===== config.mk =====
export PLATFORM = asap7
export DESIGN_NAME = bitwise_logic_unit
export DESIGN_NICKNAME = d
export VERILOG_FILES = /design/src/rtl/bitwise_logic_unit.sv
export SDC_FILE = /design/constraint.sdc
export NUM_CORES = 1
export LEC_CHECK = 0
export ABC_AREA = 1
export BUFFER_PORTS_ARGS = -buffer_cell BUFx4_ASAP7_75t_R
export CAP_MARGIN = 15
export CELL_PAD_IN_SITES_DETAIL_PLACEMENT = 1
export CELL_PAD_IN_SITES_GLOBAL_PLACEMENT = 2
export CORE_ASPECT_RATIO = 1.4
export CORE_UTILIZATION = 38
export CORNER = TC
export CTS_BUF_LIST = BUFx16f_ASAP7_75t_R
export CTS_CLUSTER_SIZE = 24
export DETAILED_ROUTE_END_ITERATION = 10
export GPL_ROUTABILITY_DRIVEN = 0
export PLACE_DENSITY_LB_ADDON = 0.2
export SLEW_MARGIN = 20
export SYNTH_ARGS = -nofsm -noshare
export SYNTH_HDL_FRONTEND = slang
export SYNTH_SLANG_ARGS = --single-unit

===== constraint.sdc =====
# times in ps, capacitances in fF
create_clock -name clk -period 480 [get_ports clk]
set_input_delay 144 -clock clk [delete_from_list [all_inputs] [get_ports clk]]
set_output_delay 144 -clock clk [all_outputs]
set_load 0.5 [all_outputs]

===== src/rtl/bitwise_logic_unit.sv =====
// Registered bitwise logic unit with eight selectable ops, a running AND accumulator,
// registered result flags and a two-entry (output register + skid) valid/ready buffer.
module bitwise_logic_unit #(
    parameter int WIDTH = 8
) (
    input  logic             clk,
    input  logic             rst_n,
    input  logic             in_valid,
    output logic             in_ready,
    input  logic [WIDTH-1:0] in_a,
    input  logic [WIDTH-1:0] in_b,
    input  logic [2:0]       in_op,
    input  logic             acc_clr,
    output logic             out_valid,
    input  logic             out_ready,
    output logic [WIDTH-1:0] out_data,
    output logic             out_zero,
    output logic             out_ones,
    output logic             out_parity,
    output logic [WIDTH-1:0] acc_q
);

    logic             o_valid;
    logic [WIDTH-1:0] o_data;
    logic             o_zero;
    logic             o_ones;
    logic             o_parity;

    logic             s_valid;
    logic [WIDTH-1:0] s_data;
    logic             s_zero;
    logic             s_ones;
    logic             s_parity;

    logic [WIDTH-1:0] acc_reg;
    logic [WIDTH-1:0] acc_eff;
    logic [WIDTH-1:0] result;
    logic             res_zero;
    logic             res_ones;
    logic             res_parity;
    logic             accept;
    logic             drain;

    assign accept = in_valid && in_ready;
    assign drain  = o_valid && out_ready;

    // A clear in the same cycle as an op 7 beat takes effect before the op sees the accumulator.
    always_comb begin
        acc_eff = acc_clr ? {WIDTH{1'b1}} : acc_reg;
        result  = '0;
        case (in_op)
            3'd0: result = in_a & in_b;
            3'd1: result = in_a | in_b;
            3'd2: result = in_a ^ in_b;
            3'd3: result = ~(in_a & in_b);
            3'd4: result = ~(in_a | in_b);
            3'd5: result = ~(in_a ^ in_b);
            3'd6: result = in_a & ~in_b;
            3'd7: result = acc_eff & in_a & in_b;
            default: result = '0;
        endcase
        res_zero   = ~|result;
        res_ones   = &result;
        res_parity = ^result;
    end

    // The skid entry only fills while the output register is stalled, so in_ready can be
    // derived purely from registered state.
    always_ff @(posedge clk or negedge rst_n) begin
        if (!rst_n) begin
            o_valid  <= 1'b0;
            o_data   <= '0;
            o_zero   <= 1'b0;
            o_ones   <= 1'b0;
            o_parity <= 1'b0;
            s_valid  <= 1'b0;
            s_data   <= '0;
            s_zero   <= 1'b0;
            s_ones   <= 1'b0;
            s_parity <= 1'b0;
            acc_reg  <= {WIDTH{1'b1}};
        end else begin
            if (!o_valid || drain) begin
                if (s_valid) begin
                    o_valid  <= 1'b1;
                    o_data   <= s_data;
                    o_zero   <= s_zero;
                    o_ones   <= s_ones;
                    o_parity <= s_parity;
                    s_valid  <= 1'b0;
                end else if (accept) begin
                    o_valid  <= 1'b1;
                    o_data   <= result;
                    o_zero   <= res_zero;
                    o_ones   <= res_ones;
                    o_parity <= res_parity;
                end else begin
                    o_valid  <= 1'b0;
                end
            end else if (accept) begin
                s_valid  <= 1'b1;
                s_data   <= result;
                s_zero   <= res_zero;
                s_ones   <= res_ones;
                s_parity <= res_parity;
            end

            if (accept && in_op == 3'd7) begin
                acc_reg <= result;
            end else if (acc_clr) begin
                acc_reg <= {WIDTH{1'b1}};
            end
        end
    end

    assign in_ready   = !s_valid;
    assign out_valid  = o_valid;
    assign out_data   = o_data;
    assign out_zero   = o_zero;
    assign out_ones   = o_ones;
    assign out_parity = o_parity;
    assign acc_q      = acc_reg;

endmodule


* Word level (Yosys, flattened, before mapping) *
Cells that the tools add are included.
Widths: inputs -> output; s select.

storage, ports and cells
  flip-flop bits (word level) = 32
  latch bits = 0
  RAM bits = 0
  ROM bits = 0
  input bits = 24
  output and inout bits = 21
  word-level logic and storage cells = 59
  memories = 0

operators by class
  $add $sub $neg = 0
  multipliers = 0
  divide/modulo/power cells = 0
  magnitude comparators = 0
  eq/ne operators = 7
  shift-type cells = 0
  multiplexer cells = 15
  bitwise operators = 11
  reductions and logical operators = 15

operator list
  cell                count
  $pmux 8 s8          1
  $and 8x8->8         4
  $mux 8              4
  $not 8->8           4
  $eq 3x3->1 const B  4
  $mux 1              10
  $or 8x8->8          1
  $reduce_and 8->1    1
  $reduce_or 8->1     1
  $reduce_xor 8->1    1
  $xor 8x8->8         1
  $eq 3x2->1 const B  2
  $reduce_and 2->1    2
  $reduce_bool 2->1   2
  $eq 3x1->1 const B  1
  $logic_and 1x1->1   3
  $logic_not 1->1     3
  $logic_not 3->1     1
  $logic_or 1x1->1    1
  $not 1->1           1

* Depth between registers and ports, before layout *
Gate-level depths: netlist (run 1).

  depth in word-level cells = 8
  depth in mapped cells = 13

* Least setup slack after synthesis (run 1) *
No wires, ideal clock.

  path kind = in2reg
  from = input port in_op[0]
  to = register o_parity, in the netlist out_parity
  library setup time = 22.8 ps
  data arrival time = 382.5 ps
  required time = 457.2 ps
  path slack = 74.7 ps
  cell stages on the path = 12
  path buffers = 1
  cell sequence = BUFx12f NAND2x2 NOR2x2 INVx4 OAI21x1 NOR2x1 NAND2x1 XOR2x2 XNOR2x2 NAND2x1 AOI21x1 OAI21x1

on the way
  longest elaborated chain between the ends = 5
  elaborated cells on any way between the ends = 12
  classes of those cells = eq/ne (7); mux (3); reduce/logical (2)

RTL lines
  what                                      line  source
  start, declared                           12    input logic [2:0] in_op,
  $eq 3x3->1, or another cell as far along  51    case (in_op)
  $pmux 8 s8 (*)                            51
  $reduce_xor 8->1 (*)                      64    res_parity = ^result;
  $mux 1 (*)                                91    end else if (accept) begin
  $mux 1 (*)                                84    if (s_valid) begin
  end signal, assigned                      89    o_parity <= s_parity;
  end signal, assigned                      96    o_parity <= res_parity;
  end, declared                             27    logic o_parity;

Mark *: on every way between the ends. The rest lies on a longest branch, timed or not. The select of a mux whose other input is x is not followed.
A chain may end at the register's enable or synchronous reset.

* Worst setup path in the final report (run 1) *
  from = input port in_op[2]
  to = register o_parity, in the netlist out_parity

The elaborated chain is that of the path after synthesis.

==> impl_metrics.json, run 1 <==
{
  "status": "completed",
  "holdBufCountCts": 0,
  "ant_nets": 0,
  "synth_area_leaders": "DFFASRHQNx1 29%, NOR2x1 11%, NAND2x1 7.9%",
  "r2r_end": "out_data[5]$_DFFE_PN0P_",
  "synth_top_area_cell": "DFFASRHQNx1",
  "wl_m4_um": 34,
  "path_delay_family": "buffers and inverters",
  "syn_area_per_cell_sq_um": 0.126,
  "grt_max_degree": 33,
  "post-route-period-util": 0.856,
  "insertion_delay_ps": 40,
  "drc": 0,
  "ios": 45,
  "whs_endpoint": "out_data[1]$_DFFE_PN0P_",
  "grt_overflow": 0,
  "critPathSlowestCell": "XNOR2x2",
  "path_buf_inv": 3,
  "reg2reg_from": "s_valid$_DFFE_PN0P_",
  "cap_viol_max_count": 0,
  "synth_top_area_frac": 0.289,
  "die_x_um": 10.9,
  "wl_um": 822,
  "rows": 45,
  "grt_pass1_wl_um": 1360,
  "finalCriticalPeriod_ps": 411,
  "layout_common_cells": "52 x NOR2x1, 47 x INVx1, 44 x BUFx4",
  "max_slew_margin": 0.718,
  "rrSetupSlack_ps": 147,
  "crit_fanout": 15,
  "ys_warn_count": 1,
  "seqCellArea_sq_um": 12.1,
  "r2r_cells": 7,
  "critPathKind": "input port to register",
  "async_flop_share": 1.00,
  "synth_seq_cells": 32,
  "multiInputGateArea_sq_um": 26.0,
  "cts-root-buf": "BUFx16f",
  "min_from": "out_data[1]$_DFFE_PN0P_",
  "vias": 2840,
  "path_cells": "BUFx4, INVx2, NOR2x2, INVx4, OAI21x1, NOR2x1, NAND2x1, XNOR2x2, XOR2x2, NAND2x2, AOI21x1, OAI21x1",
  "cts_tree": "done",
  "syn_inst": 333,
  "grt_pass1_vias": 2865,
  "yosysSeqAreaShare": 0.289,
  "clock_path_buffers": 2,
  "skew_ps": 3.28,
  "post_drt_wl_per_cell_um": 1.64,
  "slowest_delay_ps": 47,
  "hold_path_depth": 1,
  "port_buffers": 44,
  "initial_core_util": 0.390,
  "dpl.hpwl_um": 685,
  "cts_made_buffers": 5,
  "max_freq_ghz": 2.43,
  "worstMarginPinSlew_ps": 90.3,
  "dieArea_sq_um": 157,
  "htreeDepth": 2,
  "final_common_cell": "NOR2x1",
  "synth_flop_cell": "DFFASRHQNx1",
  "hold_path_class": "register to register",
  "grt_setup_unrepaired": "no",
  "cts_setup_buffers": 0,
  "cts.sinks": 32,
  "crit_required_ps": 499,
  "finalSetupViolCount": 0,
  "drtPass1Iterations": 4,
  "fin_nets": 433,
  "endpoint_kind": "register",
  "core_sq_um": 108,
  "p_leak_uw": 0.0369,
  "critPathMostFrequentCell": "OAI21x1",
  "finalSetupTns_ps": 0,
  "ys_types": 35,
  "vias_per_cell": 5.68,
  "vdd_ir_drop_max_mv": 2.60,
  "n_antenna_cell": 0,
  "m3_length_um": 465,
  "clk_pin_slew_worst_paths_ps": 9,
  "drtIter0Drc": 23,
  "m2_length_um": 291,
  "cts-resized-gates": 0,
  "startpoint_type": "input port",
  "hold_viol": 0,
  "syn_area_sq_um": 42.0,
  "crit_arrival_ps": 430,
  "fin_util": 0.478,
  "fp.dieH_um": 14.4,
  "drv_slew": 0,
  "cellPowerDensity_mw_per_mm2": 6360,
  "areaGrowthSynthToFinish_pct": 22.4,
  "fill_cells": 755,
  "grtUsageTotal": 0.0669,
  "layout-drive-gt1-share": 0.266
}
cells in the mapped netlist, types with 7 or more instances:
master / number
AO21x1: 35
OA21x2: 8
OAI21x1: 23
INVx1: 46
AND2x2: 11
DFFASRHQNx1: 32
NOR3x1: 11
NAND3x1: 10
NAND2x1: 38
BUFx2: 7
NAND2x2: 7
XOR2x2: 11
NOR2x1: 52
report_power, final:
part / switching, uW / leakage (uW) / internal [uW]
registers: 10.7 / 0.00565 / 86.1
clock network: 35.1 / 0.00271 / 73.4
logic: 62.0 / 0.0286 / 59.4
total: 108 / 0.0369 / 219
layout make-up:
type,instances,share of cell area
Inverter,49,0.0443
Timing Repair Buffer,51,0.100
Clock inverter,3,0.00340
Multi-Input combinational cell,238,0.506
Tie cell,32,0.0272
Tap cell,90,0.0511
Clock buffer,5,0.0312
Sequential cell,32,0.236
stage by stage:
step | worst slack (ps) | power, uW | instance area, sq um | hold WS (ps) | std cells
after floorplan | 74.7 | 189 | 43.4 | 54.8 | 364
after global placement | 30.4 | 219 | 49.6 | 56.6 | 492
after detailed placement | 25.2 | 220 | 49.6 | 56.9 | 492
after CTS | 68.9 | 329 | 51.4 | 56.8 | 500
after global routing | 56.8 | 338 | 51.4 | 58.6 | 500
final | 69.0 | 327 | 51.4 | 56.9 | 500
cells by family after synthesis:
family | count (synthesis) | synth area share
compound gates | 77 | 0.197
xor+xnor | 16 | 0.0618
buf+inv | 62 | 0.0906
flops | 32 | 0.289
other cells | 1 | 0.00104
simple gates | 145 | 0.361
routing by layer:
layer / part of all wire / global-route usage / vias to the layer above
M1: - / - / 1173
M2: 0.35 / 0.126 / 1565
M3: 0.57 / 0.154 / 73
M4: 0.041 / 0.0146 / 29
M5: 0.038 / 0.0279 / 0
M6: 0 / 0 / 0
M7: 0 / 0 / -
how the worst max path moves through the flow:
stage | start | to | slack, ps | cells after the start
after floorplan | in_op[0] | out_parity$_DFFE_PN0P_ | 75 | 12
after global placement | in_op[2] | out_parity$_DFFE_PN0P_ | 30 | 12
after detailed placement | in_op[2] | out_parity$_DFFE_PN0P_ | 25 | 12
after CTS | in_op[2] | out_parity$_DFFE_PN0P_ | 69 | 12
after global routing | in_op[2] | out_parity$_DFFE_PN0P_ | 57 | 12
final | in_op[2] | out_parity$_DFFE_PN0P_ | 69 | 12
No activity file was read; power rests on OpenSTA's default activity.
==> run 2, diff against run 1 <==
==> constraint.sdc (replaced) <==
# times in ps, capacitances in fF
create_clock -name clk -period 480 [get_ports clk]
set_input_delay 48 -clock clk [delete_from_list [all_inputs] [get_ports clk]]
set_output_delay 48 -clock clk [all_outputs]
set_load 0.5 [all_outputs]
==> run 2 against run 1 <==
Count of clock-buffer cells in the layout is the same. Sequential cell count is the same. Final area shrank 1.3%. Maximum frequency grew 20%. Sequential share of layout area grew 0.31 points. Setup slack gained 70 ps. Non-clock buffer count shrank 6. Largest cell class unchanged.
==> impl_metrics.json, run 2 (synthesis gave the netlist of run 1 again) <==
{
  "slowest_delay_ps": 50,
  "ios": 45,
  "final_common_cell": "NOR2x1",
  "dieArea_sq_um": 157,
  "fin_nets": 427,
  "critPathSlowestCell": "BUFx4",
  "wl_um": 825,
  "p_int_uw": 217,
  "initial_core_util": 0.390,
  "htreeDepth": 2,
  "drv_slew": 0,
  "critPathKind": "input port to register",
  "vias": 2851,
  "hold_path_class": "input port to async pin",
  "post-route-period-util": 0.711,
  "port_buffers": 44,
  "cts-root-buf": "BUFx16f",
  "place_area_sq_um": 49.0,
  "r2r_cells": 7,
  "max_slew_margin": 0.359,
  "drtIter0Drc": 62,
  "m3_length_um": 469,
  "seq_power_share": 0.300,
  "vias_per_cell": 5.78,
  "post_drt_wl_per_cell_um": 1.67,
  "finalCriticalPeriod_ps": 341,
  "cts.sinks": 32,
  "finalSetupViolCount": 0,
  "p_sw_uw": 105,
  "cellPowerDensity_mw_per_mm2": 6350,
  "grt_setup_unrepaired": "no",
  "clkPwrFrac": 0.328,
  "insertion_delay_ps": 40,
  "crit_fanout": 29,
  "n_antenna_cell": 0,
  "rrSetupSlack_ps": 154,
  "wl_m4_um": 33,
  "p_leak_uw": 0.0360,
  "setup_slack_ps": 139,
  "ant_nets": 0,
  "areaGrowthSynthToFinish_pct": 20.8,
  "rows": 45,
  "grt_pass1_vias": 2906,
  "place_ws_ps": 95.5,
  "dpl.hpwl_um": 687,
  "crit_required_ps": 499,
  "core_sq_um": 108,
  "clock_path_buffers": 2,
  "cts_setup_buffers": 0,
  "drtPass1Iterations": 2,
  "cts-resized-gates": 0,
  "p_comb_frac": 0.372,
  "drc": 0,
  "cts_made_buffers": 5,
  "grt_overflow": 0,
  "endpoint_kind": "register",
  "layout-drive-gt1-share": 0.253,
  "finalSetupTns_ps": 0,
  "fin_util": 0.472,
  "m2_length_um": 291,
  "holdBufCountCts": 0,
  "grt_max_degree": 33,
  "worstMarginPinSlew_ps": 205,
  "grtUsageTotal": 0.0675,
  "max_freq_ghz": 2.93,
  "cts_tree": "done",
  "fin_hold_ws_ps": 23.4,
  "layout_common_cells": "52 x NOR2x1, 47 x INVx1, 44 x BUFx4",
  "startpoint_type": "input port",
  "path_delay_family": "buffers and inverters",
  "p_sw_frac": 0.327,
  "path_buf_inv": 3,
  "clk_pin_slew_worst_paths_ps": 9,
  "grt_pass1_wl_um": 1370,
  "crit_arrival_ps": 360,
  "reg2reg_from": "s_valid$_DFFE_PN0P_",
  "vdd_ir_drop_max_mv": 2.22,
  "hold_viol": 0,
  "skew_ps": 2.03,
  "stdcell_area_sq_um": 50.7,
  "cap_viol_max_count": 0,
  "die_x_um": 10.9,
  "r2r_end": "out_data[5]$_DFFE_PN0P_",
  "path_cells": "BUFx4, INVx2, NOR2x2, INVx4, OAI21x1, NOR2x1, NAND2x1, XOR2x2, XNOR2x2, NAND2x1, AOI21x1, OAI21x1",
  "status": "completed",
  "fp.dieH_um": 14.4
}
[run 2: worst register-to-register path: stages (launching register included)]
cell and delay (ps):
DFFASRHQNx1 89, INVx1 26, OR2x2 26, AND2x2 44
INVx1 49, AO21x1 36, AO21x1 26, OAI21x1 10
[run 2: metal layers]
| layer | share of wire | global-route usage |
|---|---|---|
| M5 | 0.035 | 0.0261 |
| M2 | 0.35 | 0.128 |
| M6 | 0 | 0 |
| M4 | 0.040 | 0.0138 |
| M7 | 0 | 0 |
| M3 | 0.57 | 0.156 |
[run 2: power by group through the flow]
| stage | Combinational (uW) | Clock, uW | Sequential (uW) |
|---|---|---|---|
| 2_1_floorplan | 92.9 | 0 | 95.7 |
| 3_3_place_gp | 120 | 0 | 97.4 |
| 3_5_place_dp | 121 | 0 | 97.9 |
| 4_1_cts | 121 | 107 | 96.9 |
| 5_1_grt | 127 | 109 | 97.5 |
| 6_report | 120 | 106 | 96.6 |
[run 2: how the worst max path moves through the flow]
stage / start / to / slack [ps] / cells after the start
floorplan: in_op[0] / out_parity$_DFFE_PN0P_ / 171 / 12
global placement: in_op[2] / out_parity$_DFFE_PN0P_ / 102 / 12
detailed placement: in_op[2] / out_parity$_DFFE_PN0P_ / 95 / 12
CTS: in_op[2] / out_parity$_DFFE_PN0P_ / 139 / 12
global route: in_op[2] / out_parity$_DFFE_PN0P_ / 130 / 11
finish: in_op[2] / out_parity$_DFFE_PN0P_ / 139 / 12
[run 2: area by class of cell]
| cell class | count | area (sq um) |
|---|---|---|
| Clock buffer | 5 | 1.60 |
| Clock inverter | 2 | 0.102 |
| Fill cell | 755 | 56.9 |
| Inverter | 49 | 2.27 |
| Multi-Input combinational cell | 238 | 26.0 |
| Sequential cell | 32 | 12.1 |
| Tap cell | 90 | 2.62 |
| Tie cell | 32 | 1.40 |
| Timing Repair Buffer | 45 | 4.58 |
[run 2: through the flow]
| step | std cells | total power [uW] |
|---|---|---|
| floorplan | 364 | 189 |
| global route | 493 | 334 |
| global placement | 486 | 217 |
| CTS | 493 | 325 |
| finish | 493 | 322 |
| detailed placement | 486 | 219 |
==> run 3, diff against run 2 <==
- ABC_AREA: 1 -> 0
- CORE_UTILIZATION: 38 -> 37
- clock period: 480 -> 340 ps (I/O delays scaled with it)
==> run 3 against run 2 <==
Non-clock buffer count increased by 16. Clock skew is 0.38 ps higher. Combinational power grew 19%. Setup slack worse by 110 ps.
==> impl_metrics.json, run 3 <==
{
  "worstMarginPinSlew_ps": 179,
  "post_drt_wl_per_cell_um": 1.63,
  "status": "completed",
  "dpl.cell_count": 428,
  "grtUsageTotal": 0.0678,
  "post-route-period-util": 0.918,
  "fin_util": 0.484,
  "synthTopCellsByCount": "38 x INVx1, 34 x OR3x1, 32 x DFFASRHQNx1",
  "cts.sinks": 32,
  "max_freq_ghz": 3.20,
  "drtPass1Iterations": 3,
  "critPathKind": "register to register",
  "vdd_ir_drop_max_mv": 3.26,
  "syn_area_sq_um": 34.5,
  "cts_setup_buffers": 0,
  "p_sw_frac": 0.281,
  "ys_types": 29,
  "synth_seq_cells": 32,
  "fin_nets": 375,
  "vias_per_cell": 6.02,
  "p_int_uw": 313,
  "clk_pin_slew_worst_paths_ps": 10,
  "final_common_cell": "BUFx4",
  "stdcell_area_sq_um": 44.5,
  "place_area_sq_um": 42.7,
  "drc": 0,
  "grt_max_degree": 33,
  "hold_path_class": "input port to async pin",
  "drv_slew": 0,
  "fill_cells": 644,
  "port_buffers": 44,
  "crit_arrival_ps": 333,
  "rows": 42,
  "insertion_delay_ps": 40,
  "grt_setup_unrepaired": "no",
  "seq_power_share": 0.323,
  "grt_overflow": 0,
  "synth_top_area_frac": 0.351,
  "n_antenna_cell": 0,
  "max_slew_margin": 0.440,
  "syn_area_per_cell_sq_um": 0.129,
  "dpl.hpwl_um": 552,
  "p_comb_frac": 0.329,
  "die_x_um": 10.2,
  "seqCellArea_sq_um": 12.1,
  "synth.most_common_cell": "INVx1",
  "wl_um": 712,
  "ios": 45,
  "multiInputGateArea_sq_um": 18.9,
  "htreeDepth": 2,
  "core_sq_um": 91.9,
  "cts_made_buffers": 5,
  "synth_top_area_cell": "DFFASRHQNx1",
  "syn_inst": 268,
  "skew_ps": 2.41,
  "clock_path_buffers": 2,
  "startpoint_type": "register",
  "grt_pass1_wl_um": 1200,
  "layout_common_cells": "44 x BUFx4, 38 x INVx1, 34 x OR3x1",
  "reg2reg_from": "acc_q[5]$_DFF_PN1_",
  "crit_fanout": 4,
  "cts-root-buf": "BUFx16f",
  "r2r_cells": 8,
  "finalNonFillerCells": 436,
  "p_leak_uw": 0.0341,
  "cts_tree": "done",
  "dieArea_sq_um": 137,
  "clkPwrFrac": 0.348,
  "holdBufCountCts": 0,
  "cap_viol_max_count": 0,
  "fp.dieH_um": 13.4,
  "cellPowerDensity_mw_per_mm2": 9790,
  "power_uw": 436,
  "hold_viol": 0,
  "endpoint_kind": "register",
  "cts-resized-gates": 0,
  "rrSetupSlack_ps": 28,
  "synth_flop_cell": "DFFASRHQNx1",
  "vias": 2623,
  "areaGrowthSynthToFinish_pct": 28.9,
  "yosysSeqAreaShare": 0.351,
  "async_flop_share": 1.00,
  "p_sw_uw": 123,
  "grt_pass1_vias": 2571,
  "layout-drive-gt1-share": 0.403,
  "synth_area_leaders": "DFFASRHQNx1 35%, OA21x2 9.2%, OR3x1 8.6%",
  "crit_required_ps": 361,
  "r2r_end": "out_zero$_DFFE_PN0P_",
  "ant_nets": 0,
  "finalSetupViolCount": 0,
  "initial_core_util": 0.376,
  "finalSetupTns_ps": 0,
  "ys_warn_count": 1,
  "finalCriticalPeriod_ps": 312,
  "drtIter0Drc": 51
}
## run 3: worst max-delay path by stage
stage	from	endpoint	cells past startpoint
2_1_floorplan	in_op[2]	s_zero$_DFFE_PN0P_	10
3_3_place_gp	in_op[0]	s_zero$_DFFE_PN0P_	8
3_5_place_dp	in_op[0]	s_zero$_DFFE_PN0P_	8
4_1_cts	acc_q[5]$_DFF_PN1_	out_zero$_DFFE_PN0P_	8
5_1_grt	acc_q[5]$_DFF_PN1_	s_zero$_DFFE_PN0P_	8
6_report	acc_q[5]$_DFF_PN1_	out_zero$_DFFE_PN0P_	8
## run 3: cell type report
class | instances | share of cell area
tie cells | 32 | 0.0315
repair buffers | 61 | 0.136
inverters | 39 | 0.0406
well taps | 84 | 0.0550
clock inverters | 3 | 0.00393
flip-flops and latches | 32 | 0.273
clock buffers | 5 | 0.0360
multi-input cells | 180 | 0.425
## run 3: power groups by stage
stage | Combinational [uW] | Clock (uW) | Sequential [uW]
finish | 143 | 152 | 141
global route | 152 | 158 | 142
CTS | 145 | 154 | 141
detailed placement | 145 | 0 | 142
global placement | 143 | 0 | 142
floorplan | 101 | 0 | 141
## run 3: critical path: stages, from the launching register on
cell,delay [ps]
DFFASRHQNx1,55
INVx1,16
OA211x2,33
OA21x2,24
AO21x1,33
OR5x1,50
OR4x1,44
OAI21x1,14
OA21x2,24
## run 3: kinds of logic (layout without fill, tap and decap cells)
family / after synthesis / count (layout) / share of synthesized area
buffers and inverters: 55 / 108 / 0.100
other: 1 / 32 / 0.00127
DFF: 32 / 32 / 0.351
AOI/OAI and AO/OA: 78 / 78 / 0.243
and+or+nand+nor: 87 / 87 / 0.241
xor gates and xnor gates: 7 / 7 / 0.0329
adders and majority gates: 8 / 8 / 0.0304
## run 3: stage by stage
step / setup slack [ps] / hold WS, ps
floorplan: 37.5 / 7.33
global placement: 7.95 / 53.3
detailed placement: 4.47 / 53.3
CTS: 27.5 / 10.4
global route: 18.1 / 9.83
finish: 27.7 / 9.42
## run 3: routing by layer
metal / vias to the layer above / wire (um) / track usage
M3: 92 / 375 / 0.146
M2: 1448 / 260 / 0.136
M4: 26 / 48 / 0.0207
M1: 1057 / - / -
M6: 0 / 0 / 0
M7: - / 0 / 0
M5: 0 / 28 / 0.0254
